This design was run with modified .lib files in place of the original ASAP7 PDK's. Gate delays, capacitances and power were changed (see the excerpt below), so these are not the results of the original ASAP7. The PDK's .lef, .gds and wire RC files are unchanged.

**src/rtl/intra_dc_residual_pkg.sv**
```systemverilog
// Shared definitions for the intra DC residual stage: pixel depth,
// component codes and FSM state encodings.
package intra_dc_residual_pkg;

  localparam int DEF_BIT_DEPTH = 8;

  localparam logic [1:0] COMP_Y = 2'd0;
  localparam logic [1:0] COMP_U = 2'd1;
  localparam logic [1:0] COMP_V = 2'd2;

  typedef enum logic [2:0] {
    ST_IDLE  = 3'd0,
    ST_LUMA  = 3'd1,
    ST_CHR_U = 3'd2,
    ST_CHR_V = 3'd3,
    ST_FLUSH = 3'd4,
    ST_DONE  = 3'd5
  } state_t;

endpackage

```
**src/rtl/intra_abs_diff4.sv**
```systemverilog
// Four-lane signed difference (cur - pred) plus the sum of absolute
// differences; purely combinational so other intra modes can reuse it.
module intra_abs_diff4 #(
  parameter int BIT_DEPTH = 8
) (
  input  logic [4*BIT_DEPTH-1:0]     i_cur_row,
  input  logic [4*BIT_DEPTH-1:0]     i_pred_row,
  output logic [4*(BIT_DEPTH+1)-1:0] o_diff_row,
  output logic [11:0]                o_abs_sum
);

  logic [BIT_DEPTH-1:0] w_abs [4];

  for (genvar gi = 0; gi < 4; gi++) begin : g_lane
    logic [BIT_DEPTH:0] w_diff;
    logic [BIT_DEPTH:0] w_neg;
    assign w_diff = {1'b0, i_cur_row[gi*BIT_DEPTH +: BIT_DEPTH]}
                  - {1'b0, i_pred_row[gi*BIT_DEPTH +: BIT_DEPTH]};
    assign w_neg  = -w_diff;
    // |diff| never exceeds 2^BIT_DEPTH-1, so the sign bit can be dropped
    assign w_abs[gi] = w_diff[BIT_DEPTH] ? w_neg[BIT_DEPTH-1:0] : w_diff[BIT_DEPTH-1:0];
    assign o_diff_row[gi*(BIT_DEPTH+1) +: BIT_DEPTH+1] = w_diff;
  end

  assign o_abs_sum = 12'(w_abs[0]) + 12'(w_abs[1]) + 12'(w_abs[2]) + 12'(w_abs[3]);

endmodule

```
**src/rtl/intra_dc_residual.sv**
```systemverilog
// Streams one MB (Y 16 blocks, U 4, V 4) of 4-pixel beats against the DC
// predictor, emitting prediction/residual rows and running SADs.
module intra_dc_residual
  import intra_dc_residual_pkg::*;
#(
  parameter int BIT_DEPTH = DEF_BIT_DEPTH
) (
  input  logic                       clk,
  input  logic                       rst_n,
  input  logic                       i_start,
  input  logic [BIT_DEPTH-1:0]       i_dc_y,
  input  logic [BIT_DEPTH-1:0]       i_dc_u,
  input  logic [BIT_DEPTH-1:0]       i_dc_v,
  output logic [1:0]                 o_uv_blk,
  input  logic                       i_cur_valid,
  output logic                       o_cur_ready,
  input  logic [4*BIT_DEPTH-1:0]     i_cur_row,
  output logic                       o_res_valid,
  input  logic                       i_res_ready,
  output logic [4*BIT_DEPTH-1:0]     o_pred_row,
  output logic [4*(BIT_DEPTH+1)-1:0] o_res_row,
  output logic [1:0]                 o_res_comp,
  output logic [3:0]                 o_res_blk,
  output logic [1:0]                 o_res_line,
  output logic [15:0]                o_sad_y,
  output logic [15:0]                o_sad_uv,
  output logic                       o_done
);

  state_t r_state, w_state_next;
  logic [3:0] r_blk;
  logic [1:0] r_line;
  logic       r_res_valid;
  logic [4*BIT_DEPTH-1:0]     r_pred_row;
  logic [4*(BIT_DEPTH+1)-1:0] r_res_row;
  logic [1:0]  r_res_comp;
  logic [3:0]  r_res_blk;
  logic [1:0]  r_res_line;
  logic [15:0] r_sad_y, r_sad_uv;

  logic                       w_in_data, w_hs_in, w_hs_out, w_last_beat;
  logic [BIT_DEPTH-1:0]       w_dc;
  logic [1:0]                 w_comp;
  logic [4*BIT_DEPTH-1:0]     w_pred_row;
  logic [4*(BIT_DEPTH+1)-1:0] w_diff_row;
  logic [11:0]                w_abs_sum;

  assign w_in_data   = (r_state == ST_LUMA) || (r_state == ST_CHR_U) || (r_state == ST_CHR_V);
  assign o_cur_ready = w_in_data && (!r_res_valid || i_res_ready);
  assign w_hs_in     = i_cur_valid && o_cur_ready;
  assign w_hs_out    = r_res_valid && i_res_ready;
  assign w_last_beat = (r_line == 2'd3) && (r_blk == ((r_state == ST_LUMA) ? 4'd15 : 4'd3));
  assign o_uv_blk    = (r_state == ST_CHR_U || r_state == ST_CHR_V) ? r_blk[1:0] : 2'd0;

  always_comb begin
    w_dc   = i_dc_v;
    w_comp = COMP_V;
    case (r_state)
      ST_LUMA:  begin w_dc = i_dc_y; w_comp = COMP_Y; end
      ST_CHR_U: begin w_dc = i_dc_u; w_comp = COMP_U; end
      default:  ;
    endcase
  end

  assign w_pred_row = {4{w_dc}};

  intra_abs_diff4 #(.BIT_DEPTH(BIT_DEPTH)) u_abs_diff4 (
    .i_cur_row  (i_cur_row),
    .i_pred_row (w_pred_row),
    .o_diff_row (w_diff_row),
    .o_abs_sum  (w_abs_sum)
  );

  always_comb begin
    w_state_next = r_state;
    case (r_state)
      ST_IDLE:  if (i_start) w_state_next = ST_LUMA;
      ST_LUMA:  if (w_hs_in && w_last_beat) w_state_next = ST_CHR_U;
      ST_CHR_U: if (w_hs_in && w_last_beat) w_state_next = ST_CHR_V;
      ST_CHR_V: if (w_hs_in && w_last_beat) w_state_next = ST_FLUSH;
      ST_FLUSH: if (w_hs_out) w_state_next = ST_DONE;
      ST_DONE:  w_state_next = ST_IDLE;
      default:  w_state_next = ST_IDLE;
    endcase
  end

  always_ff @(posedge clk or negedge rst_n) begin
    if (!rst_n) begin
      r_state     <= ST_IDLE;
      r_blk       <= '0;
      r_line      <= '0;
      r_res_valid <= 1'b0;
      r_pred_row  <= '0;
      r_res_row   <= '0;
      r_res_comp  <= '0;
      r_res_blk   <= '0;
      r_res_line  <= '0;
      r_sad_y     <= '0;
      r_sad_uv    <= '0;
    end else begin
      r_state <= w_state_next;
      if (r_state == ST_IDLE && i_start) begin
        r_blk    <= '0;
        r_line   <= '0;
        r_sad_y  <= '0;
        r_sad_uv <= '0;
      end
      if (w_hs_in) begin
        // line advances first; blk wraps to 0 at each component boundary
        r_line <= r_line + 2'd1;
        if (r_line == 2'd3) r_blk <= w_last_beat ? 4'd0 : r_blk + 4'd1;
        r_pred_row <= w_pred_row;
        r_res_row  <= w_diff_row;
        r_res_comp <= w_comp;
        r_res_blk  <= r_blk;
        r_res_line <= r_line;
        if (r_state == ST_LUMA) r_sad_y  <= r_sad_y  + 16'(w_abs_sum);
        else                    r_sad_uv <= r_sad_uv + 16'(w_abs_sum);
      end
      if (w_hs_in)       r_res_valid <= 1'b1;
      else if (w_hs_out) r_res_valid <= 1'b0;
    end
  end

  assign o_res_valid = r_res_valid;
  assign o_pred_row  = r_pred_row;
  assign o_res_row   = r_res_row;
  assign o_res_comp  = r_res_comp;
  assign o_res_blk   = r_res_blk;
  assign o_res_line  = r_res_line;
  assign o_sad_y     = r_sad_y;
  assign o_sad_uv    = r_sad_uv;
  assign o_done      = (r_state == ST_DONE);

endmodule

```
**config.mk**
```make
export PLATFORM = asap7
export DESIGN_NAME = intra_dc_residual
export DESIGN_NICKNAME = d
export VERILOG_FILES = /design/src/rtl/intra_dc_residual_pkg.sv /design/src/rtl/intra_abs_diff4.sv /design/src/rtl/intra_dc_residual.sv
export SDC_FILE = /design/constraint.sdc
export NUM_CORES = 1
export LEC_CHECK = 0
export ABC_AREA = 0
export BUFFER_PORTS_ARGS = -buffer_cell BUFx2_ASAP7_75t_R
export CAP_MARGIN = 30
export CORE_UTILIZATION = 30
export CORNER = WC
export DETAILED_ROUTE_END_ITERATION = 10
export GPL_ROUTABILITY_DRIVEN = 1
export PLACE_DENSITY_LB_ADDON = 0.15
export SETUP_SLACK_MARGIN = 20.0
export SYNTH_ARGS = -nofsm -noshare
export SYNTH_HDL_FRONTEND = slang
export SYNTH_SLANG_ARGS = --single-unit
export TNS_END_PERCENT = 1
export WC_NLDM_LIB_FILES = /design/modified/asap7sc7p5t_AO_RVT_SS_nldm_211120.lib /design/modified/asap7sc7p5t_INVBUF_RVT_SS_nldm_220122.lib /design/modified/asap7sc7p5t_OA_RVT_SS_nldm_211120.lib /design/modified/asap7sc7p5t_SIMPLE_RVT_SS_nldm_211120.lib /design/modified/asap7sc7p5t_SEQ_RVT_SS_nldm_220123.lib
```
**constraint.sdc**
```tcl
# times in ps, capacitances in fF
create_clock -name clk -period 2340 [get_ports clk]
set_input_delay 468 -clock clk [delete_from_list [all_inputs] [get_ports clk]]
set_output_delay 468 -clock clk [all_outputs]
set_load 0.5 [all_outputs]
```
**asap7_excerpts/config.mk**
```make
# From asap7/config.mk (excerpt)
# The design's config.mk overrides what is set with ?=.
export DONT_USE_CELLS          = *x1p*_ASAP7* *xp*_ASAP7*
export DONT_USE_CELLS          += SDF* ICG*
export IO_PLACER_H             ?= M4
export IO_PLACER_V             ?= M5
export MIN_ROUTING_LAYER       ?= M2
export MIN_CLK_ROUTING_LAYER   ?= M4
export MAX_ROUTING_LAYER       ?= M7
```
**asap7_excerpts/tech.lef**
```lef
# From asap7/lef/asap7_tech_1x_201209.lef (excerpt)
LAYER M2
  TYPE ROUTING ;
  DIRECTION HORIZONTAL ;
  WIDTH 0.018 ;
  PITCH 0.045 0.036 ;
END M2
LAYER M3
  TYPE ROUTING ;
  DIRECTION VERTICAL ;
  PITCH 0.036 ;
  WIDTH 0.018 ;
END M3
LAYER M4
  TYPE ROUTING ;
  DIRECTION HORIZONTAL ;
  PITCH 0.048 ;
  WIDTH 0.024 ;
END M4
LAYER M5
  TYPE ROUTING ;
  DIRECTION VERTICAL ;
  PITCH 0.048 ;
  WIDTH 0.024 ;
END M5
LAYER M6
  TYPE ROUTING ;
  DIRECTION HORIZONTAL ;
  PITCH 0.064 ;
  WIDTH 0.032 ;
END M6
LAYER M7
  TYPE ROUTING ;
  DIRECTION VERTICAL ;
  PITCH 0.064 ;
  WIDTH 0.032 ;
  TYPE ROUTING ;
  DIRECTION VERTICAL ;
END M7
# From asap7/lef/asap7sc7p5t_28_R_1x_220121a.lef (excerpt)
SITE asap7sc7p5t
  CLASS CORE ;
  SIZE 0.054 BY 0.270 ;
END asap7sc7p5t
```
**asap7_excerpts/setRC.tcl**
```tcl
# From asap7/setRC.tcl (excerpt)
# Resistance in kohm and capacitance in fF, per um of wire. Final timing uses extracted values instead.
set_layer_rc -layer M2 -resistance 4.62311E-02 -capacitance 1.84542E-01
set_layer_rc -layer M3 -resistance 3.63251E-02 -capacitance 1.53955E-01
set_layer_rc -layer M4 -resistance 2.03083E-02 -capacitance 1.89434E-01
set_layer_rc -layer M5 -resistance 1.93005E-02 -capacitance 1.71593E-01
set_layer_rc -layer M6 -resistance 1.18619E-02 -capacitance 1.76146E-01
set_layer_rc -layer M7 -resistance 1.25311E-02 -capacitance 1.47030E-01
set_wire_rc -signal -resistance 3.23151E-02 -capacitance 1.73323E-01
set_wire_rc -clock -resistance 5.13971E-02 -capacitance 1.44549E-01
```
**asap7_excerpts/modified/cells.lib**
```liberty
/* Modified .lib (not the original ASAP7 values) */
/* An excerpt, not the whole library; the values are the modified ones that the flow read. Cells:
   for some kinds of gate, the type with the most instances after synthesis of the first run. Some
   cells of the worst setup path after synthesis of the first run are included. Delay tables are
   given for some arcs of that path, cut to the rows and columns near its slews and loads. Where
   several tables fit an arc's edges, the slowest sets its delay; tables that set no delay on this
   path are left out. Further tables are examples, with their first few index points only. All files
   have the units and conditions of the first. Everything else is left out. */
/* /design/modified/asap7sc7p5t_AO_RVT_SS_nldm_211120.lib (modified) */
library (asap7sc7p5t_AO_RVT_SS_nldm_211120) {
  delay_model : table_lookup;
  capacitive_load_unit (1,ff);
  leakage_power_unit : "1pW";
  time_unit : "1ps";
  voltage_unit : "1V";
  nom_voltage : 0.63;
  lu_table_template (delay_template_7x7_x1) {
    variable_1 : input_net_transition;
    variable_2 : total_output_net_capacitance;
  }
  cell (AO21x1_ASAP7_75t_R) {
    area : 0.08748;
    leakage_power () {
      value : 1132.85;
    }
    pin (Y) {
      direction : output;
      function : "(A1 * A2) + (B)";
    }
    pin (A1) {
      direction : input;
      capacitance : 0.380734;
    }
    pin (A2) {
      direction : input;
      capacitance : 0.390906;
    }
    pin (B) {
      direction : input;
      capacitance : 0.391564;
    }
  }
  cell (AO31x2_ASAP7_75t_R) {
    area : 0.23328;
    pin (Y) {
      direction : output;
      function : "(A1 * A2 * A3) + (B)";
      timing () {
        related_pin : "A3";
        timing_sense : positive_unate;
        timing_type : combinational;
        cell_rise (delay_template_7x7_x1) {
          index_1 ("40, 80");
          index_2 ("1.44, 2.88, 5.76");
          values ( \
            "44.0381, 50.8316, 62.6335", \
            "51.1503, 58.1049, 70.0591" \
          );
        }
      }
    }
    pin (A1) {
      direction : input;
      capacitance : 0.758389;
    }
    pin (A2) {
      direction : input;
      capacitance : 0.704636;
    }
    pin (A3) {
      direction : input;
      capacitance : 0.697733;
    }
    pin (B) {
      direction : input;
      capacitance : 0.635823;
    }
  }
}
/* /design/modified/asap7sc7p5t_INVBUF_RVT_SS_nldm_220122.lib (modified) */
library (asap7sc7p5t_INVBUF_RVT_SS_nldm_211120) {
  lu_table_template (delay_template_7x7_x1) {
    variable_1 : input_net_transition;
    variable_2 : total_output_net_capacitance;
  }
  power_lut_template (power_template_7x7_x1) {
    variable_1 : input_transition_time;
    variable_2 : total_output_net_capacitance;
  }
  cell (BUFx2_ASAP7_75t_R) {
    area : 0.0729;
    leakage_power () {
      value : 1603.02;
    }
    pin (Y) {
      direction : output;
      function : "A";
      timing () {
        related_pin : "A";
        timing_sense : positive_unate;
        timing_type : combinational;
        cell_fall (delay_template_7x7_x1) {
          index_1 ("10, 20");
          index_2 ("2.88, 5.76, 11.52");
          values ( \
            "31.5962, 38.9532, 52.4163", \
            "34.9745, 42.3217, 55.8086" \
          );
        }
      }
      internal_power () {
        related_pin : "A";
        rise_power (power_template_7x7_x1) {
          index_1 ("5, 10, 20");
          index_2 ("1.44, 2.88, 5.76");
          values ( \
            "0.141042, 0.147466, 0.152494", \
            "0.139092, 0.145301, 0.150382", \
            "0.134802, 0.140064, 0.145428" \
          );
        }
      }
    }
    pin (A) {
      direction : input;
      capacitance : 0.379875;
    }
  }
  cell (INVx1_ASAP7_75t_R) {
    area : 0.04374;
    leakage_power () {
      value : 431.366;
    }
    pin (Y) {
      direction : output;
      function : "!A";
      timing () {
        related_pin : "A";
        timing_sense : negative_unate;
        timing_type : combinational;
        cell_rise (delay_template_7x7_x1) {
          index_1 ("20, 40, 80");
          index_2 ("0.72, 1.44, 2.88, 5.76, 11.52");
          values ( \
            "15.9705, 21.0302, 30.7814, 50.0886, 88.71", \
            "21.1761, 28.1675, 38.7511, 58.1141, 96.6182", \
            "28.0664, 37.8016, 52.4202, 74.0654, 112.689" \
          );
        }
      }
    }
    pin (A) {
      direction : input;
      capacitance : 0.520889;
    }
  }
}
/* /design/modified/asap7sc7p5t_OA_RVT_SS_nldm_211120.lib (modified) */
library (asap7sc7p5t_OA_RVT_SS_nldm_211120) {
  lu_table_template (delay_template_7x7_x1) {
    variable_1 : input_net_transition;
    variable_2 : total_output_net_capacitance;
  }
  cell (OA211x2_ASAP7_75t_R) {
    area : 0.11664;
    pin (Y) {
      direction : output;
      function : "(A1 * B * C) + (A2 * B * C)";
      timing () {
        related_pin : "B";
        timing_sense : positive_unate;
        timing_type : combinational;
        when : "(A1 * A2 * C)";
        cell_fall (delay_template_7x7_x1) {
          index_1 ("10, 20");
          index_2 ("1.44, 2.88, 5.76");
          values ( \
            "51.6505, 57.5645, 66.8576", \
            "54.6929, 60.6045, 69.8831" \
          );
        }
      }
    }
    pin (A1) {
      direction : input;
      capacitance : 0.339388;
    }
    pin (A2) {
      direction : input;
      capacitance : 0.361052;
    }
    pin (B) {
      direction : input;
      capacitance : 0.273706;
    }
    pin (C) {
      direction : input;
      capacitance : 0.281367;
    }
  }
  cell (OA21x2_ASAP7_75t_R) {
    area : 0.10206;
    leakage_power () {
      value : 1697.06;
    }
    pin (Y) {
      direction : output;
      function : "(A1 * B) + (A2 * B)";
    }
    pin (A1) {
      direction : input;
      capacitance : 0.384754;
    }
    pin (A2) {
      direction : input;
      capacitance : 0.407193;
    }
    pin (B) {
      direction : input;
      capacitance : 0.398706;
    }
  }
}
/* /design/modified/asap7sc7p5t_SIMPLE_RVT_SS_nldm_211120.lib (modified) */
library (asap7sc7p5t_SIMPLE_RVT_SS_nldm_211120) {
  lu_table_template (delay_template_7x7_x1) {
    variable_1 : input_net_transition;
    variable_2 : total_output_net_capacitance;
  }
  power_lut_template (power_template_7x7_x1) {
    variable_1 : input_transition_time;
    variable_2 : total_output_net_capacitance;
  }
  cell (AND3x1_ASAP7_75t_R) {
    area : 0.08748;
    leakage_power () {
      value : 663.432;
    }
    pin (Y) {
      direction : output;
      function : "(A * B * C)";
      timing () {
        related_pin : "A";
        timing_sense : positive_unate;
        timing_type : combinational;
        cell_fall (delay_template_7x7_x1) {
          index_1 ("40, 80, 160");
          index_2 ("0.72, 1.44");
          values ( \
            "36.5711, 41.3506", \
            "45.258, 50.3064", \
            "56.1346, 61.5963" \
          );
        }
      }
    }
    pin (A) {
      direction : input;
      capacitance : 0.367608;
    }
    pin (B) {
      direction : input;
      capacitance : 0.342459;
    }
    pin (C) {
      direction : input;
      capacitance : 0.34193;
    }
  }
  cell (FAx1_ASAP7_75t_R) {
    area : 0.20412;
    pin (CON) {
      direction : output;
      function : "(!A * !B) + (!A * !CI) + (!B * !CI)";
      timing () {
        related_pin : "CI";
        timing_sense : negative_unate;
        timing_type : combinational;
        when : "(A * !B)";
        cell_fall (delay_template_7x7_x1) {
          index_1 ("20, 40");
          index_2 ("1.44, 2.88");
          values ( \
            "30.112, 42.498", \
            "36.7282, 48.8261" \
          );
        }
      }
    }
    pin (SN) {
      direction : output;
      function : "(A * B * !CI) + (A * !B * CI) + (!A * B * CI) + (!A * !B * !CI)";
    }
    pin (A) {
      direction : input;
      capacitance : 1.63098;
    }
    pin (B) {
      direction : input;
      capacitance : 1.78458;
    }
    pin (CI) {
      direction : input;
      capacitance : 1.35422;
    }
  }
  cell (MAJx2_ASAP7_75t_R) {
    area : 0.13122;
    leakage_power () {
      value : 1452.95;
    }
    pin (Y) {
      direction : output;
      function : "(A * B) + (A * C) + (B * C)";
    }
    pin (A) {
      direction : input;
      capacitance : 0.539204;
    }
    pin (B) {
      direction : input;
      capacitance : 1.01484;
    }
    pin (C) {
      direction : input;
      capacitance : 0.856142;
    }
  }
  cell (NAND2x1_ASAP7_75t_R) {
    area : 0.08748;
    leakage_power () {
      value : 499.751;
    }
    pin (Y) {
      direction : output;
      function : "(!A) + (!B)";
      timing () {
        related_pin : "B";
        timing_sense : negative_unate;
        timing_type : combinational;
        cell_rise (delay_template_7x7_x1) {
          index_1 ("40, 80, 160");
          index_2 ("0.72, 1.44, 2.88");
          values ( \
            "25.6471, 32.6203, 43.537", \
            "34.1581, 43.6365, 58.4143", \
            "45.8118, 58.914, 79.402" \
          );
        }
      }
    }
    pin (A) {
      direction : input;
      capacitance : 0.628931;
    }
    pin (B) {
      direction : input;
      capacitance : 0.628622;
    }
  }
  cell (NOR2x1_ASAP7_75t_R) {
    area : 0.08748;
    leakage_power () {
      value : 649.214;
    }
    pin (Y) {
      direction : output;
      function : "(!A * !B)";
      timing () {
        related_pin : "A";
        timing_sense : negative_unate;
        timing_type : combinational;
        cell_rise (delay_template_7x7_x1) {
          index_1 ("5, 10, 20");
          index_2 ("0.72, 1.44");
          values ( \
            "11.7135, 15.6196", \
            "13.0845, 17.0196", \
            "15.4578, 19.4223" \
          );
        }
      }
    }
    pin (A) {
      direction : input;
      capacitance : 0.855587;
    }
    pin (B) {
      direction : input;
      capacitance : 0.869645;
    }
  }
  cell (OR3x1_ASAP7_75t_R) {
    area : 0.08748;
    leakage_power () {
      value : 709.027;
    }
    pin (Y) {
      direction : output;
      function : "(A) + (B) + (C)";
    }
    pin (A) {
      direction : input;
      capacitance : 0.417376;
    }
    pin (B) {
      direction : input;
      capacitance : 0.388286;
    }
    pin (C) {
      direction : input;
      capacitance : 0.388682;
    }
  }
  cell (OR4x1_ASAP7_75t_R) {
    area : 0.10206;
    pin (Y) {
      direction : output;
      function : "(A) + (B) + (C) + (D)";
      timing () {
        related_pin : "C";
        timing_sense : positive_unate;
        timing_type : combinational;
        cell_fall (delay_template_7x7_x1) {
          index_1 ("5, 10");
          index_2 ("0.72, 1.44, 2.88");
          values ( \
            "55.8305, 62.1563, 72.2673", \
            "56.8317, 63.1459, 73.2411" \
          );
        }
      }
    }
    pin (A) {
      direction : input;
      capacitance : 0.421031;
    }
    pin (B) {
      direction : input;
      capacitance : 0.387509;
    }
    pin (C) {
      direction : input;
      capacitance : 0.384448;
    }
    pin (D) {
      direction : input;
      capacitance : 0.398959;
    }
  }
  cell (TIEHIx1_ASAP7_75t_R) {
    area : 0.04374;
    leakage_power () {
      value : 1.06081;
    }
    pin (H) {
      direction : output;
      function : "1";
    }
  }
  cell (XNOR2x2_ASAP7_75t_R) {
    area : 0.16038;
    leakage_power () {
      value : 1541.58;
    }
    pin (Y) {
      direction : output;
      function : "(A * B) + (!A * !B)";
      timing () {
        related_pin : "B";
        timing_sense : negative_unate;
        timing_type : combinational;
        when : "!A";
        cell_rise (delay_template_7x7_x1) {
          index_1 ("5, 10, 20, 40");
          index_2 ("2.88, 5.76");
          values ( \
            "53.0801, 63.7724", \
            "54.4522, 65.1334", \
            "57.7314, 68.438", \
            "63.9844, 74.836" \
          );
        }
      }
      internal_power () {
        related_pin : "B";
        when : "!A";
        rise_power (power_template_7x7_x1) {
          index_1 ("5, 10, 20");
          index_2 ("1.44, 2.88");
          values ( \
            "0.425087, 0.431152", \
            "0.421197, 0.427134", \
            "0.41736, 0.423332" \
          );
        }
      }
    }
    pin (A) {
      direction : input;
      capacitance : 0.902191;
    }
    pin (B) {
      direction : input;
      capacitance : 0.858791;
    }
  }
}
/* /design/modified/asap7sc7p5t_SEQ_RVT_SS_nldm_220123.lib (modified) */
library (asap7sc7p5t_SEQ_RVT_SS_nldm_220123) {
  lu_table_template (delay_template_7x7) {
    variable_1 : input_net_transition;
    variable_2 : total_output_net_capacitance;
  }
  power_lut_template (passive_power_template_7x1) {
    variable_1 : input_transition_time;
  }
  cell (DFFASRHQNx1_ASAP7_75t_R) {
    area : 0.37908;
    leakage_power () {
      value : 3403.73;
    }
    pin (QN) {
      direction : output;
      function : "IQN";
      timing () {
        related_pin : "CLK";
        timing_sense : non_unate;
        timing_type : rising_edge;
        cell_rise (delay_template_7x7) {
          index_1 ("5, 10");
          index_2 ("0.72, 1.44, 2.88");
          values ( \
            "88.9851, 98.5794, 114.489", \
            "91.1587, 100.77, 116.675" \
          );
        }
      }
    }
    pin (CLK) {
      direction : input;
      capacitance : 0.312467;
      internal_power () {
        when : "(!D * !RESETN * !SETN * !QN)";
        rise_power (passive_power_template_7x1) {
          index_1 ("5, 10");
          values ( \
            "0.246231, 0.244407" \
          );
        }
      }
    }
    pin (D) {
      direction : input;
      capacitance : 0.380024;
    }
    pin (RESETN) {
      direction : input;
      capacitance : 0.506898;
    }
    pin (SETN) {
      direction : input;
      capacitance : 0.739015;
    }
    ff (IQN,IQNN) {
      clear : "!SETN";
      clocked_on : "CLK";
      next_state : "!D";
      preset : "!RESETN";
    }
  }
}
```
The following results are with the modified .lib, not the original.
* Use of the excerpt's cells after synthesis of the first run
** Cells by type
- INVx1 :: count 161, area of all instances 7.042 µm²
- BUFx2 :: count 144, area of all instances 10.498 µm²
- DFFASRHQNx1 :: count 94, area of all instances 35.634 µm²
- AO21x1 :: count 92, area of all instances 8.048 µm²
- OA21x2 :: count 55, area of all instances 5.613 µm²
- AND3x1 :: count 54, area of all instances 4.724 µm²
- NAND2x1 :: count 53, area of all instances 4.636 µm²
- XNOR2x2 :: count 51, area of all instances 8.179 µm²
- MAJx2 :: count 44, area of all instances 5.774 µm²
- NOR2x1 :: count 42, area of all instances 3.674 µm²
- OR3x1 :: count 41, area of all instances 3.587 µm²
- FAx1 :: count 33, area of all instances 6.736 µm²
- OR4x1 :: count 27, area of all instances 2.756 µm²
- OA211x2 :: count 24, area of all instances 2.799 µm²
- AO31x2 :: count 4, area of all instances 0.933 µm²
- TIEHIx1 :: count 1, area of all instances 0.044 µm²
- other types (26) :: count 248, area of all instances 31.260 µm²
- total :: count 1168, area of all instances 141.936 µm²

* Slew, load and delay along the worst setup path after synthesis of the first run
OpenSTA, ideal clock, no wires.
** Start of the path
- Kind :: input to register
- Arrival at the input port :: 468.0 ps
** Arc by arc
- OR4x1 :: arc C->Y, transitions fall->fall, input slew 0.0 ps, fanout 2, load 0.90 fF, arc delay 56.4 ps, arrival at the output 524.4 ps
- AND2x2 :: arc A->Y, transitions fall->fall, input slew 24.5 ps, fanout 2, load 0.66 fF, arc delay 39.4 ps, arrival at the output 563.8 ps
- AND2x2 :: arc A->Y, transitions fall->fall, input slew 13.8 ps, fanout 1, load 0.44 fF, arc delay 34.1 ps, arrival at the output 598.0 ps
- BUFx3 :: arc A->Y, transitions fall->fall, input slew 12.5 ps, fanout 7, load 7.18 fF, arc delay 36.1 ps, arrival at the output 634.1 ps
- INVx1 :: arc A->Y, transitions fall->rise, input slew 28.8 ps, fanout 2, load 3.57 fF, arc delay 38.9 ps, arrival at the output 673.0 ps
- FAx1 :: arc B->CON, transitions rise->fall, input slew 59.0 ps, fanout 3, load 1.99 fF, arc delay 49.7 ps, arrival at the output 722.7 ps
- AND3x1 :: arc A->Y, transitions fall->fall, input slew 59.8 ps, fanout 1, load 0.77 fF, arc delay 41.2 ps, arrival at the output 763.9 ps
- AOI22x1 :: arc B2->Y, transitions fall->rise, input slew 16.7 ps, fanout 1, load 0.70 fF, arc delay 24.0 ps, arrival at the output 787.9 ps
- AO31x2 :: arc A3->Y, transitions rise->rise, input slew 43.7 ps, fanout 4, load 2.50 fF, arc delay 49.7 ps, arrival at the output 837.6 ps
- AOI221x1 :: arc B1->Y, transitions rise->fall, input slew 32.1 ps, fanout 7, load 3.40 fF, arc delay 59.9 ps, arrival at the output 897.4 ps
- NAND2x1 :: arc B->Y, transitions fall->rise, input slew 96.4 ps, fanout 1, load 0.86 fF, arc delay 38.5 ps, arrival at the output 935.9 ps
- XNOR2x2 :: arc B->Y, transitions rise->fall, input slew 44.1 ps, fanout 3, load 2.46 fF, arc delay 73.4 ps, arrival at the output 1009.3 ps
- [... 7 more ...]
- XNOR2x2 :: arc B->Y, transitions rise->fall, input slew 82.9 ps, fanout 1, load 0.77 fF, arc delay 74.3 ps, arrival at the output 1405.9 ps
- XNOR2x2 :: arc B->Y, transitions fall->rise, input slew 19.4 ps, fanout 3, load 4.42 fF, arc delay 63.3 ps, arrival at the output 1469.2 ps
- FAx1 :: arc B->CON, transitions rise->fall, input slew 45.5 ps, fanout 2, load 1.06 fF, arc delay 37.1 ps, arrival at the output 1506.3 ps
- INVx1 :: arc A->Y, transitions fall->rise, input slew 49.2 ps, fanout 1, load 1.35 fF, arc delay 29.4 ps, arrival at the output 1535.7 ps
- FAx1 :: arc CI->CON, transitions rise->fall, input slew 34.6 ps, fanout 2, load 1.44 fF, arc delay 35.0 ps, arrival at the output 1570.7 ps
- MAJx2 :: arc A->Y, transitions fall->fall, input slew 47.7 ps, fanout 1, load 0.85 fF, arc delay 47.4 ps, arrival at the output 1618.1 ps
- MAJx2 :: arc C->Y, transitions fall->fall, input slew 17.1 ps, fanout 3, load 1.47 fF, arc delay 43.1 ps, arrival at the output 1661.1 ps
- OR2x2 :: arc B->Y, transitions fall->fall, input slew 19.5 ps, fanout 1, load 0.27 fF, arc delay 34.4 ps, arrival at the output 1695.5 ps
- OA211x2 :: arc B->Y, transitions fall->fall, input slew 13.7 ps, fanout 1, load 0.38 fF, arc delay 48.4 ps, arrival at the output 1743.9 ps
- BUFx2 :: arc A->Y, transitions fall->fall, input slew 18.1 ps, fanout 10, load 5.98 fF, arc delay 42.2 ps, arrival at the output 1786.1 ps
- OR4x1 :: arc B->Y, transitions fall->fall, input slew 34.0 ps, fanout 1, load 0.73 fF, arc delay 59.1 ps, arrival at the output 1845.2 ps
- NAND3x1 :: arc C->Y, transitions fall->rise, input slew 22.5 ps, fanout 1, load 0.38 fF, arc delay 26.9 ps, arrival at the output 1872.2 ps
** At the end point
- Arrival time :: 1872.2 ps
- Data required time :: 2294.6 ps
- Slack :: 422.4 ps

The following results are with the modified .lib, not the original.
==> qor.csv, run 1 <==
stage,metric,value,unit
routing,dr.pass1.iters,3,
setup_path,critPathRequiredTime,2377,ps
setup_path,cpMostUsedCell,FAx1,
die,rows,80,
clock_network,post-cts-setup-buffers,0,
sta,layout_min_cycle_time,1913,ps
global_route,grt_max_degree,95,
sta,finalSetupTns,0,ps
setup_path,cpLargestDelayFamily,adder cells,
clock_network,root_buffer,BUFx8,
final_layout,regArea,35.6,um2
die,die_height,23.8,um
setup_path,crit_arrival,1950,ps
setup_path,cp_max_fo,10,
clock_network,postCtsHoldBufs,0,
final_layout,multi_input_area,87.0,um2
final_layout,postLayoutCoreUtil,33.0,%
setup_path,cp-startpoint,i_dc_y[1],
final_layout,stdcell_count,1459,
logic_synthesis,async_flop_share,100,%
logic_synthesis,ys.warnings.count,1,
clock_network,cts_resized,0,
worst_hold_path,hold_path_end,o_sad_uv[2]$_DFF_PN0_,
global_route,grt_overflow,0,
worst_hold_path,hold_path_depth,1,
setup_path,critPathBufInv,4,
routing,viasPerCell,7.10,
worst_hold_path,hp-class,register to register,
run,cap_viol_max_count,0,
logic_synthesis,synth_area,142,um2
clock_network,clock_latency,74,ps
logic_synthesis,ys_seq_area_share,25.1,%
logic_synthesis,synth_cells,1168,
sta,slew_viol_final,0,
run_status,outcome,"complete, no violations",
sta,timing.fmax,0.523,GHz
sta,rsz0062_at_grt,false,
global_route,grt_pass1_vias,9454,
setup_path,worst-r2r-cell-count,30,
clock_network,tritoncts,done,
setup_path,r2r_end,o_sad_y[11]$_DFF_PN0_,
clock_network,cts.sinks,94,
setup_path,critPathLaunchType,input port,
placement,place_inst,1443,
setup_path,worstSetupEndpointType,register,
die,start_util,30.3,%
setup_path,crit_type,input port to register,
setup_path,reg2reg_from,r_state[2]$_DFFE_PN0P_,
sta,hold_viol,0,
routing,wirelength,3700,um
global_route,grt_usage,7.87,%
final_layout,drive_above_1_share,38.2,%
placement,dp_hpwl,2990,um
routing,drc,0,
final_layout,final_nets,1388,
final_layout,syn2layout_area_growth,9.06,%
sta,clock_skew,4.99,ps
die,die_w,23.8,um
die,dieArea,564,um2
routing,post_drt_wl_per_cell,2.54,um
setup_path,regToRegSetupSlack,527,ps
die,io_pins,174,
setup_path,slowest_stage,FAx1,
final_layout,fill_cells,2375,
placement,portBuffers,173,
sta,timing.final.crit_share,81.8,%
clock_network,clockBufferDepth,2,
sta,worst_pin_slew,253,ps
clock_network,clkSlewWorstSetupHoldPaths,23,ps
logic_synthesis,synth_cell_types,42,
logic_synthesis,syn_area_per_cell,0.122,um2
worst_hold_path,min-delay-start,o_sad_uv[2]$_DFF_PN0_,
die,coreArea,469,um2
routing,drtIter0Drc,243,
sta,final-setup-viol-count,0,
setup_path,max_stage_delay,86,ps
placement,finalWeightedCongestion,0.560,
logic_synthesis,ys_ff_latch,94,
sta,slew_headroom,21.0,%
clock_network,cts_buffers,9,
routing,ant_nets,0,
routing,vias,10400,
final_layout,antenna_cells,0,
logic_synthesis,synth-main-ff-cell,DFFASRHQNx1,
global_route,grt_first_pass_wirelength,5460,um
clock_network,htreeDepth,3,
per-layer routing:
metal,wire length (um),global-route usage (%),vias to the layer above
M7,0,0,-
M6,0,0,0
M5,180,2.37,2
M4,178,2.12,143
M3,1880,16.6,386
M2,1460,17.2,5932
M1,-,-,3897
worst max-delay path by stage:
| stage | endpoint | cells past startpoint |
|---|---|---|
| finish | o_sad_y[11]$_DFF_PN0_ | 29 |
| global route | o_sad_y[11]$_DFF_PN0_ | 29 |
| CTS | o_sad_y[11]$_DFF_PN0_ | 29 |
| detailed placement | o_sad_y[11]$_DFF_PN0_ | 29 |
| global placement | o_sad_y[11]$_DFF_PN0_ | 29 |
| floorplan | o_sad_y[11]$_DFF_PN0_ | 30 |
placed cells by master, fill, tap and decap left out, drive strengths merged, types with 16 or more instances in the layout:
cell | netlist | routed
INV | 161 | 165
DFFASRHQN | 94 | 94
OR3 | 41 | 41
AND5 | 16 | 16
AND2 | 48 | 48
OR2 | 25 | 25
NOR2 | 42 | 42
XNOR2 | 56 | 56
TIEHI | 1 | 94
BUF | 160 | 194
AO21 | 92 | 92
OR4 | 27 | 27
FA | 33 | 33
NAND2 | 57 | 57
MAJ | 44 | 44
OA21 | 55 | 55
AND3 | 54 | 54
XOR2 | 26 | 26
OAI21 | 30 | 30
OA211 | 24 | 24
registers in the layout (all words and copies together), names as in the netlist:
signal	cells
o_res_line	2
r_state	3
o_res_comp	2
o_sad_y	16
o_pred_row	8
o_sad_uv	16
o_res_blk	4
o_res_row	36
o_res_valid	1
r_line	2
r_blk	4
Yosys cell counts, types with 5 or more instances:
| master | n | share of area [%] |
|---|---|---|
| AOI211x1 | 7 | 0.86 |
| AOI22x1 | 6 | 0.62 |
| AOI21x1 | 8 | 0.66 |
| NAND2x1 | 53 | 3.3 |
| XNOR2x1 | 5 | 0.62 |
| OR3x1 | 41 | 2.5 |
| AO211x2 | 5 | 0.82 |
| NOR3x1 | 7 | 0.79 |
| INVx1 | 161 | 5.0 |
| OAI22x1 | 5 | 0.51 |
| XOR2x2 | 26 | 2.9 |
| MAJx2 | 44 | 4.1 |
| AO221x1 | 10 | 1.0 |
| NAND3x1 | 7 | 0.79 |
| OA211x2 | 24 | 2.0 |
| BUFx3 | 11 | 0.68 |
| AND3x1 | 54 | 3.3 |
| AND2x2 | 47 | 2.9 |
| DFFASRHQNx1 | 94 | 25 |
| XNOR2x2 | 51 | 5.8 |
| NOR2x1 | 42 | 2.6 |
| AND5x1 | 16 | 1.3 |
| OA21x2 | 55 | 4.0 |
| AND4x1 | 5 | 0.36 |
| BUFx2 | 144 | 7.4 |
| AO21x1 | 92 | 5.7 |
| OAI21x1 | 30 | 2.5 |
| BUFx6f | 5 | 0.51 |
| OA31x2 | 5 | 0.77 |
| FAx1 | 33 | 4.7 |
| OR2x2 | 25 | 1.5 |
| OR4x1 | 27 | 1.9 |
metrics by stage:
stage                     area [um2]  setup WS (ps)  hold slack, ps
after detailed placement         152            337            90.5
after global routing             155            364            96.8
final                            155            427            92.1
after CTS                        155            423            91.5
after global placement           152            358            89.9
after floorplan                  146            422            87.7
layout make-up:
class / instances / share of cell area, %
multi-input cells: 752 / 56.2
flip-flops and latches: 94 / 23.0
repair buffers: 182 / 9.00
inverters: 161 / 4.55
well taps: 160 / 3.01
tie cells: 94 / 2.66
clock buffers: 12 / 1.35
clock inverters: 4 / 0.188
cells by family after synthesis:
family | after synthesis | synth area share [%]
buffers and inverters | 321 | 13.5
adders and majority gates | 77 | 8.81
other | 1 | 0.0308
AOI/OAI and AO/OA | 262 | 21.2
DFF | 94 | 25.1
and+or+nand+nor | 331 | 22.0
xor gates and xnor gates | 82 | 9.32
Power of run 1 is not shown: default switching activity piles up to over one toggle a cycle in this logic, so the estimate is an artifact.
==> run 2, diff against run 1 <==
Clock period 2340 ps to 1840 ps, I/O delays scaled along.
The following results are with the modified .lib, not the original.
==> qor.csv, run 2 (synthesis results as in run 1) <==
stage,metric,value,unit,change
run_status,outcome,"complete, no violations",,
die,io_pins,174,,unchanged
setup_path,critPathRequiredTime,1904,ps,-473 ps
sta,clock_skew,5.43,ps,+0.437 ps
final_layout,drive_above_1_share,38.7,%,+0.47 points
clock_network,cts_buffers,9,,unchanged
sta,finalSetupTns,0,ps,unchanged
sta,hold_viol,0,,unchanged
placement,dpl-instance-area,154,um2,+0.96%
placement,pre_cts_ws,11.5,ps,-326 ps
worst_hold_path,hp-class,register to register,,
clock_network,htreeDepth,3,,unchanged
global_route,grt_overflow,0,,unchanged
setup_path,crit_type,input port to register,,
routing,drc,0,,unchanged
setup_path,slowest_stage,FAx1,,
run,cap_viol_max_count,0,,unchanged
placement,finalWeightedCongestion,0.555,,-0.88%
setup_path,cp-startpoint,i_dc_y[1],,
die,rows,80,,unchanged
sta,worst_pin_slew,225,ps,-27.6 ps
final_layout,final_cell_mix,"BUFx2 (172), INVx1 (161), DFFASRHQNx1 (94), TIEHIx1 (94), AO21x1 (92)",,
setup_path,reg2reg_from,r_state[2]$_DFFE_PN0P_,,
routing,viasPerCell,7.12,,+0.23%
clock_network,cts.sinks,94,,unchanged
sta,final-setup-viol-count,0,,unchanged
global_route,use_m4,1.84,%,-0.28 points
final_layout,final_common_cell,BUFx2,,
clock_network,clockBufferDepth,2,,unchanged
final_layout,fill_cells,2390,,+0.63%
placement,portBuffers,173,,unchanged
global_route,grt_util_m2,17.3,%,+0.11 points
setup_path,worstSetupEndpointType,register,,
global_route,grt_usage,7.87,%,about the same
final_layout,regArea,35.6,um2,unchanged
global_route,grt_first_pass_wirelength,5470,um,+0.18%
clock_network,clkSlewWorstSetupHoldPaths,24,ps,about the same
die,start_util,30.3,%,unchanged
sta,timing.fmax,0.574,GHz,
setup_path,cp_max_fo,9,,-1
setup_path,cpMostUsedCell,FAx1,,
worst_hold_path,min-delay-start,o_sad_uv[4]$_DFF_PN0_,,
final_layout,stdcell_area,156,um2,+1.0%
final_layout,multi_input_area,87.0,um2,unchanged
final_layout,final_nets,1398,,+0.72%
die,die_w,23.8,um,unchanged
clock_network,postCtsHoldBufs,0,,unchanged
die,coreArea,469,um2,unchanged
clock_network,cts_resized,0,,unchanged
clock_network,clock_latency,76,ps,+2 ps
clock_network,tritoncts,done,,
sta,setup_ws,97.0,ps,-330 ps
global_route,busiest_layer,M2,,
sta,slew_headroom,29.7,%,+8.6 points
routing,drtIter0Drc,230,,-5.3%
global_route,grt_use_m3,16.5,%,-0.079 points
final_layout,antenna_cells,0,,unchanged
setup_path,critPathLaunchType,input port,,
routing,vias,10500,,+0.92%
global_route,grt_max_degree,95,,unchanged
setup_path,max_stage_delay,118,ps,+33 ps
clock_network,post-cts-setup-buffers,0,,unchanged
routing,dr.pass1.iters,4,,+1
clock_network,root_buffer,BUFx8,,
sta,timing.final.crit_share,94.7,%,
routing,ant_nets,0,,unchanged
routing,wirelength,3700,um,about the same
final_layout,largest_register_ffs,36,,unchanged
die,dieArea,564,um2,unchanged
die,die_height,23.8,um,unchanged
sta,slew_viol_final,0,,unchanged
placement,dp_hpwl,2970,um,-0.62%
routing,post_drt_wl_per_cell,2.52,um,-0.65%
sta,rsz0062_at_grt,false,,
sta,layout_min_cycle_time,1743,ps,
setup_path,crit_arrival,1807,ps,-143 ps
global_route,grt_pass1_vias,9483,,+0.31%
final_layout,syn2layout_area_growth,10.2,%,
## run 2: worst max-delay path: cells and delay by family
kind	cells	cell delay, ps
fa+ha+maj	9	476
compound gates	6	281
xor+xnor	4	277
simple gates	6	257
buf+inv	5	143
## run 2: final timing paths
kind / slack [ps] / depth (start not counted) / end
worst max-delay path: 97 / 30 / o_sad_y[10]$_DFF_PN0_
worst min-delay path: 91 / 1 / o_sad_uv[4]$_DFF_PN0_
worst max register to register: 133 / 31 / o_sad_y[10]$_DFF_PN0_
worst min register to register: 91 / 1 / o_sad_uv[4]$_DFF_PN0_
max in group asynchronous: 1454 / 2 / o_res_row[8]$_DFFE_PN0P_
min in group asynchronous: 317 / 2 / o_sad_uv[2]$_DFF_PN0_
## run 2: routing by layer
metal	vias up	wire length, um
M2	5927	1430
M4	139	205
M6	0	0
M3	473	1880
M5	2	178
M1	3914	-
M7	-	0
## run 2: area by class of cell
type / count / share of cell area, %
Multi-Input combinational cell: 752 / 55.6
Timing Repair Buffer: 192 / 9.84
Sequential cell: 94 / 22.8
Clock inverter: 5 / 0.280
Clock buffer: 11 / 1.34
Tie cell: 94 / 2.63
Tap cell: 160 / 2.98
Inverter: 161 / 4.50
## run 2: stage by stage
stage	instances	hold WS [ps]	utilization [%]
after global routing	1469	96.4	33.4
after global placement	1453	91.6	32.8
final	1469	90.7	33.4
after floorplan	1261	87.7	-
after detailed placement	1453	91.7	32.8
after CTS	1469	92.2	33.4
Power of run 2 is left out for the same reason.
==> run 3, diff against run 2 <==
Settings changed: CORE_UTILIZATION 30 to 45.
The following results are with the modified .lib, not the original.
==> qor.csv, run 3 (synthesis results as in run 1) <==
stage,metric,value,unit,change
final_layout,antenna_cells,0,,unchanged
final_layout,drive_above_1_share,38.6,%,-0.094 points
sta,final-setup-viol-count,0,,unchanged
routing,post_drt_wl_per_cell,2.27,um,-10%
placement,portBuffers,173,,unchanged
final_layout,syn2layout_area_growth,8.85,%,
final_layout,final_common_cell,BUFx2,,
final_layout,regArea,35.6,um2,unchanged
final_layout,stdcell_count,1437,,-2.2%
die,die_height,19.8,um,-17%
final_layout,fill_cells,1731,,-28%
routing,viasPerCell,7.34,,+3.1%
run_status,outcome,"complete, no violations",,
sta,worst_pin_slew,230,ps,+5.00 ps
final_layout,multi_input_area,87.0,um2,unchanged
die,dieArea,390,um2,-31%
clock_network,tritoncts,done,,
clock_network,clockBufferDepth,2,,unchanged
sta,layout_min_cycle_time,1737,ps,-5.94 ps
die,rows,65,,-19%
placement,dpl-instance-area,153,um2,-0.85%
die,start_util,45.7,%,+15 points
clock_network,root_buffer,BUFx4,,
setup_path,critPathRequiredTime,1921,ps,+18 ps
die,coreArea,311,um2,-34%
clock_network,clock_latency,89,ps,+13 ps
global_route,grt_usage,10.1,%,+2.3 points
final_layout,postLayoutCoreUtil,49.7,%,+16 points
sta,timing.fmax,0.576,GHz,+0.34%
final_layout,final_cell_mix,"BUFx2 (172), INVx1 (161), DFFASRHQNx1 (94), TIEHIx1 (94), AO21x1 (92)",,
global_route,grt_max_degree,95,,unchanged
final_layout,largest_register_ffs,36,,unchanged
sta,clock_skew,7.82,ps,+2.39 ps
global_route,grt_overflow,0,,unchanged
final_layout,stdcell_area,155,um2,-1.2%
placement,dp_hpwl,2600,um,-13%
setup_path,critPathLaunchType,input port,,
sta,finalSetupTns,0,ps,unchanged
clock_network,htreeDepth,3,,unchanged
global_route,grt_pass1_vias,9458,,-0.26%
clock_network,clkSlewWorstSetupHoldPaths,44,ps,+20 ps
sta,timing.final.crit_share,94.4,%,-0.32 points
routing,wl_m3,1480,um,-21%
run,cap_viol_max_count,0,,unchanged
die,io_pins,174,,unchanged
placement,finalWeightedCongestion,0.555,,about the same
routing,m2Wirelength,1360,um,-5.0%
routing,vias,10500,,+0.85%
die,die_w,19.8,um,-17%
routing,drtIter0Drc,215,,-6.5%
sta,hold_viol,0,,unchanged
setup_path,worstSetupEndpointType,register,,
routing,ant_nets,0,,unchanged
clock_network,cts.sinks,94,,unchanged
setup_path,cp_max_fo,9,,unchanged
clock_network,cts_buffers,9,,unchanged
setup_path,max_stage_delay,117,ps,-2 ps
setup_path,slowest_stage,FAx1,,
routing,dr.pass1.iters,4,,unchanged
setup_path,crit_type,input port to register,,
worst_hold_path,hp-class,register to register,,
placement,place_inst,1420,,-2.3%
clock_network,cts_resized,0,,unchanged
global_route,grt_first_pass_wirelength,5040,um,-7.9%
routing,dr_wl_m4,311,um,+52%
final_layout,final_nets,1396,,-0.14%
sta,rsz0062_at_grt,false,,
sta,slew_headroom,28.1,%,-1.6 points
routing,wirelength,3260,um,-12%
sta,slew_viol_final,0,,unchanged
routing,drc,0,,unchanged
setup_path,crit_arrival,1818,ps,+12 ps
[run 3: cell types whose count changed in the layout (fill, tap and decap cells not counted)]
cell / before / now
INVx3: 0 / 1
INVx5: 0 / 1
INVx6: 1 / 2
BUFx4: 0 / 9
CKINVDCx5p33: 0 / 1
INVx4: 3 / 1
BUFx6f: 19 / 17
BUFx8: 9 / 0
BUFx12f: 2 / 0
[run 3: final cells by class]
cell class,instances,area share [%]
clock buffer,9,0.595
clock inverter,7,0.566
inverter,161,4.56
multi-input combinational,752,56.3
sequential,94,23.1
tap,130,2.45
tie,94,2.66
timing repair buffer,190,9.78
[run 3: critical path: cells and delay by family]
family | cells | cell delay [ps]
fa+ha+maj | 12 | 654
xor+xnor | 3 | 217
compound gates | 6 | 280
simple gates | 4 | 176
buf+inv | 4 | 116
[run 3: layer usage]
| metal | GRT usage [%] | vias to the layer above | part of all wire (%) |
|---|---|---|---|
| M7 | 0 | - | 0 |
| M6 | 0 | 0 | 0 |
| M5 | 2.26 | 0 | 3.1 |
| M4 | 2.79 | 105 | 9.5 |
| M3 | 19.0 | 622 | 45 |
| M2 | 25.5 | 5906 | 42 |
| M1 | - | 3911 | - |
[run 3: final timing paths]
check                                       start  cells after the start  slack, ps                         end
max                                     i_dc_y[1]                     29        103       o_sad_y[10]$_DFF_PN0_
max reg2reg                r_state[0]$_DFFE_PN0P_                     31        153       o_sad_y[10]$_DFF_PN0_
min in group asynchronous                   rst_n                      2        299          r_blk[1]$_DFF_PN0_
max in group asynchronous                   rst_n                      2       1456  o_pred_row[29]$_DFFE_PN0P_
min reg2reg                 o_sad_uv[4]$_DFF_PN0_                      1         91       o_sad_uv[4]$_DFF_PN0_
min                         o_sad_uv[4]$_DFF_PN0_                      1         91       o_sad_uv[4]$_DFF_PN0_
[run 3: repair_timing]
action	in CTS	in global routing
setup endpoints to repair	0	1
setup buffers	0	1
hold buffers	0	0
[run 3: through the flow]
stage,hold WS (ps),setup WS [ps]
finish,90.6,103
global route,92.4,48.7
CTS,90.1,98.2
detailed placement,90.7,11.6
global placement,89.8,22.0
floorplan,87.7,22.4
Power of run 3 is left out for the same reason.
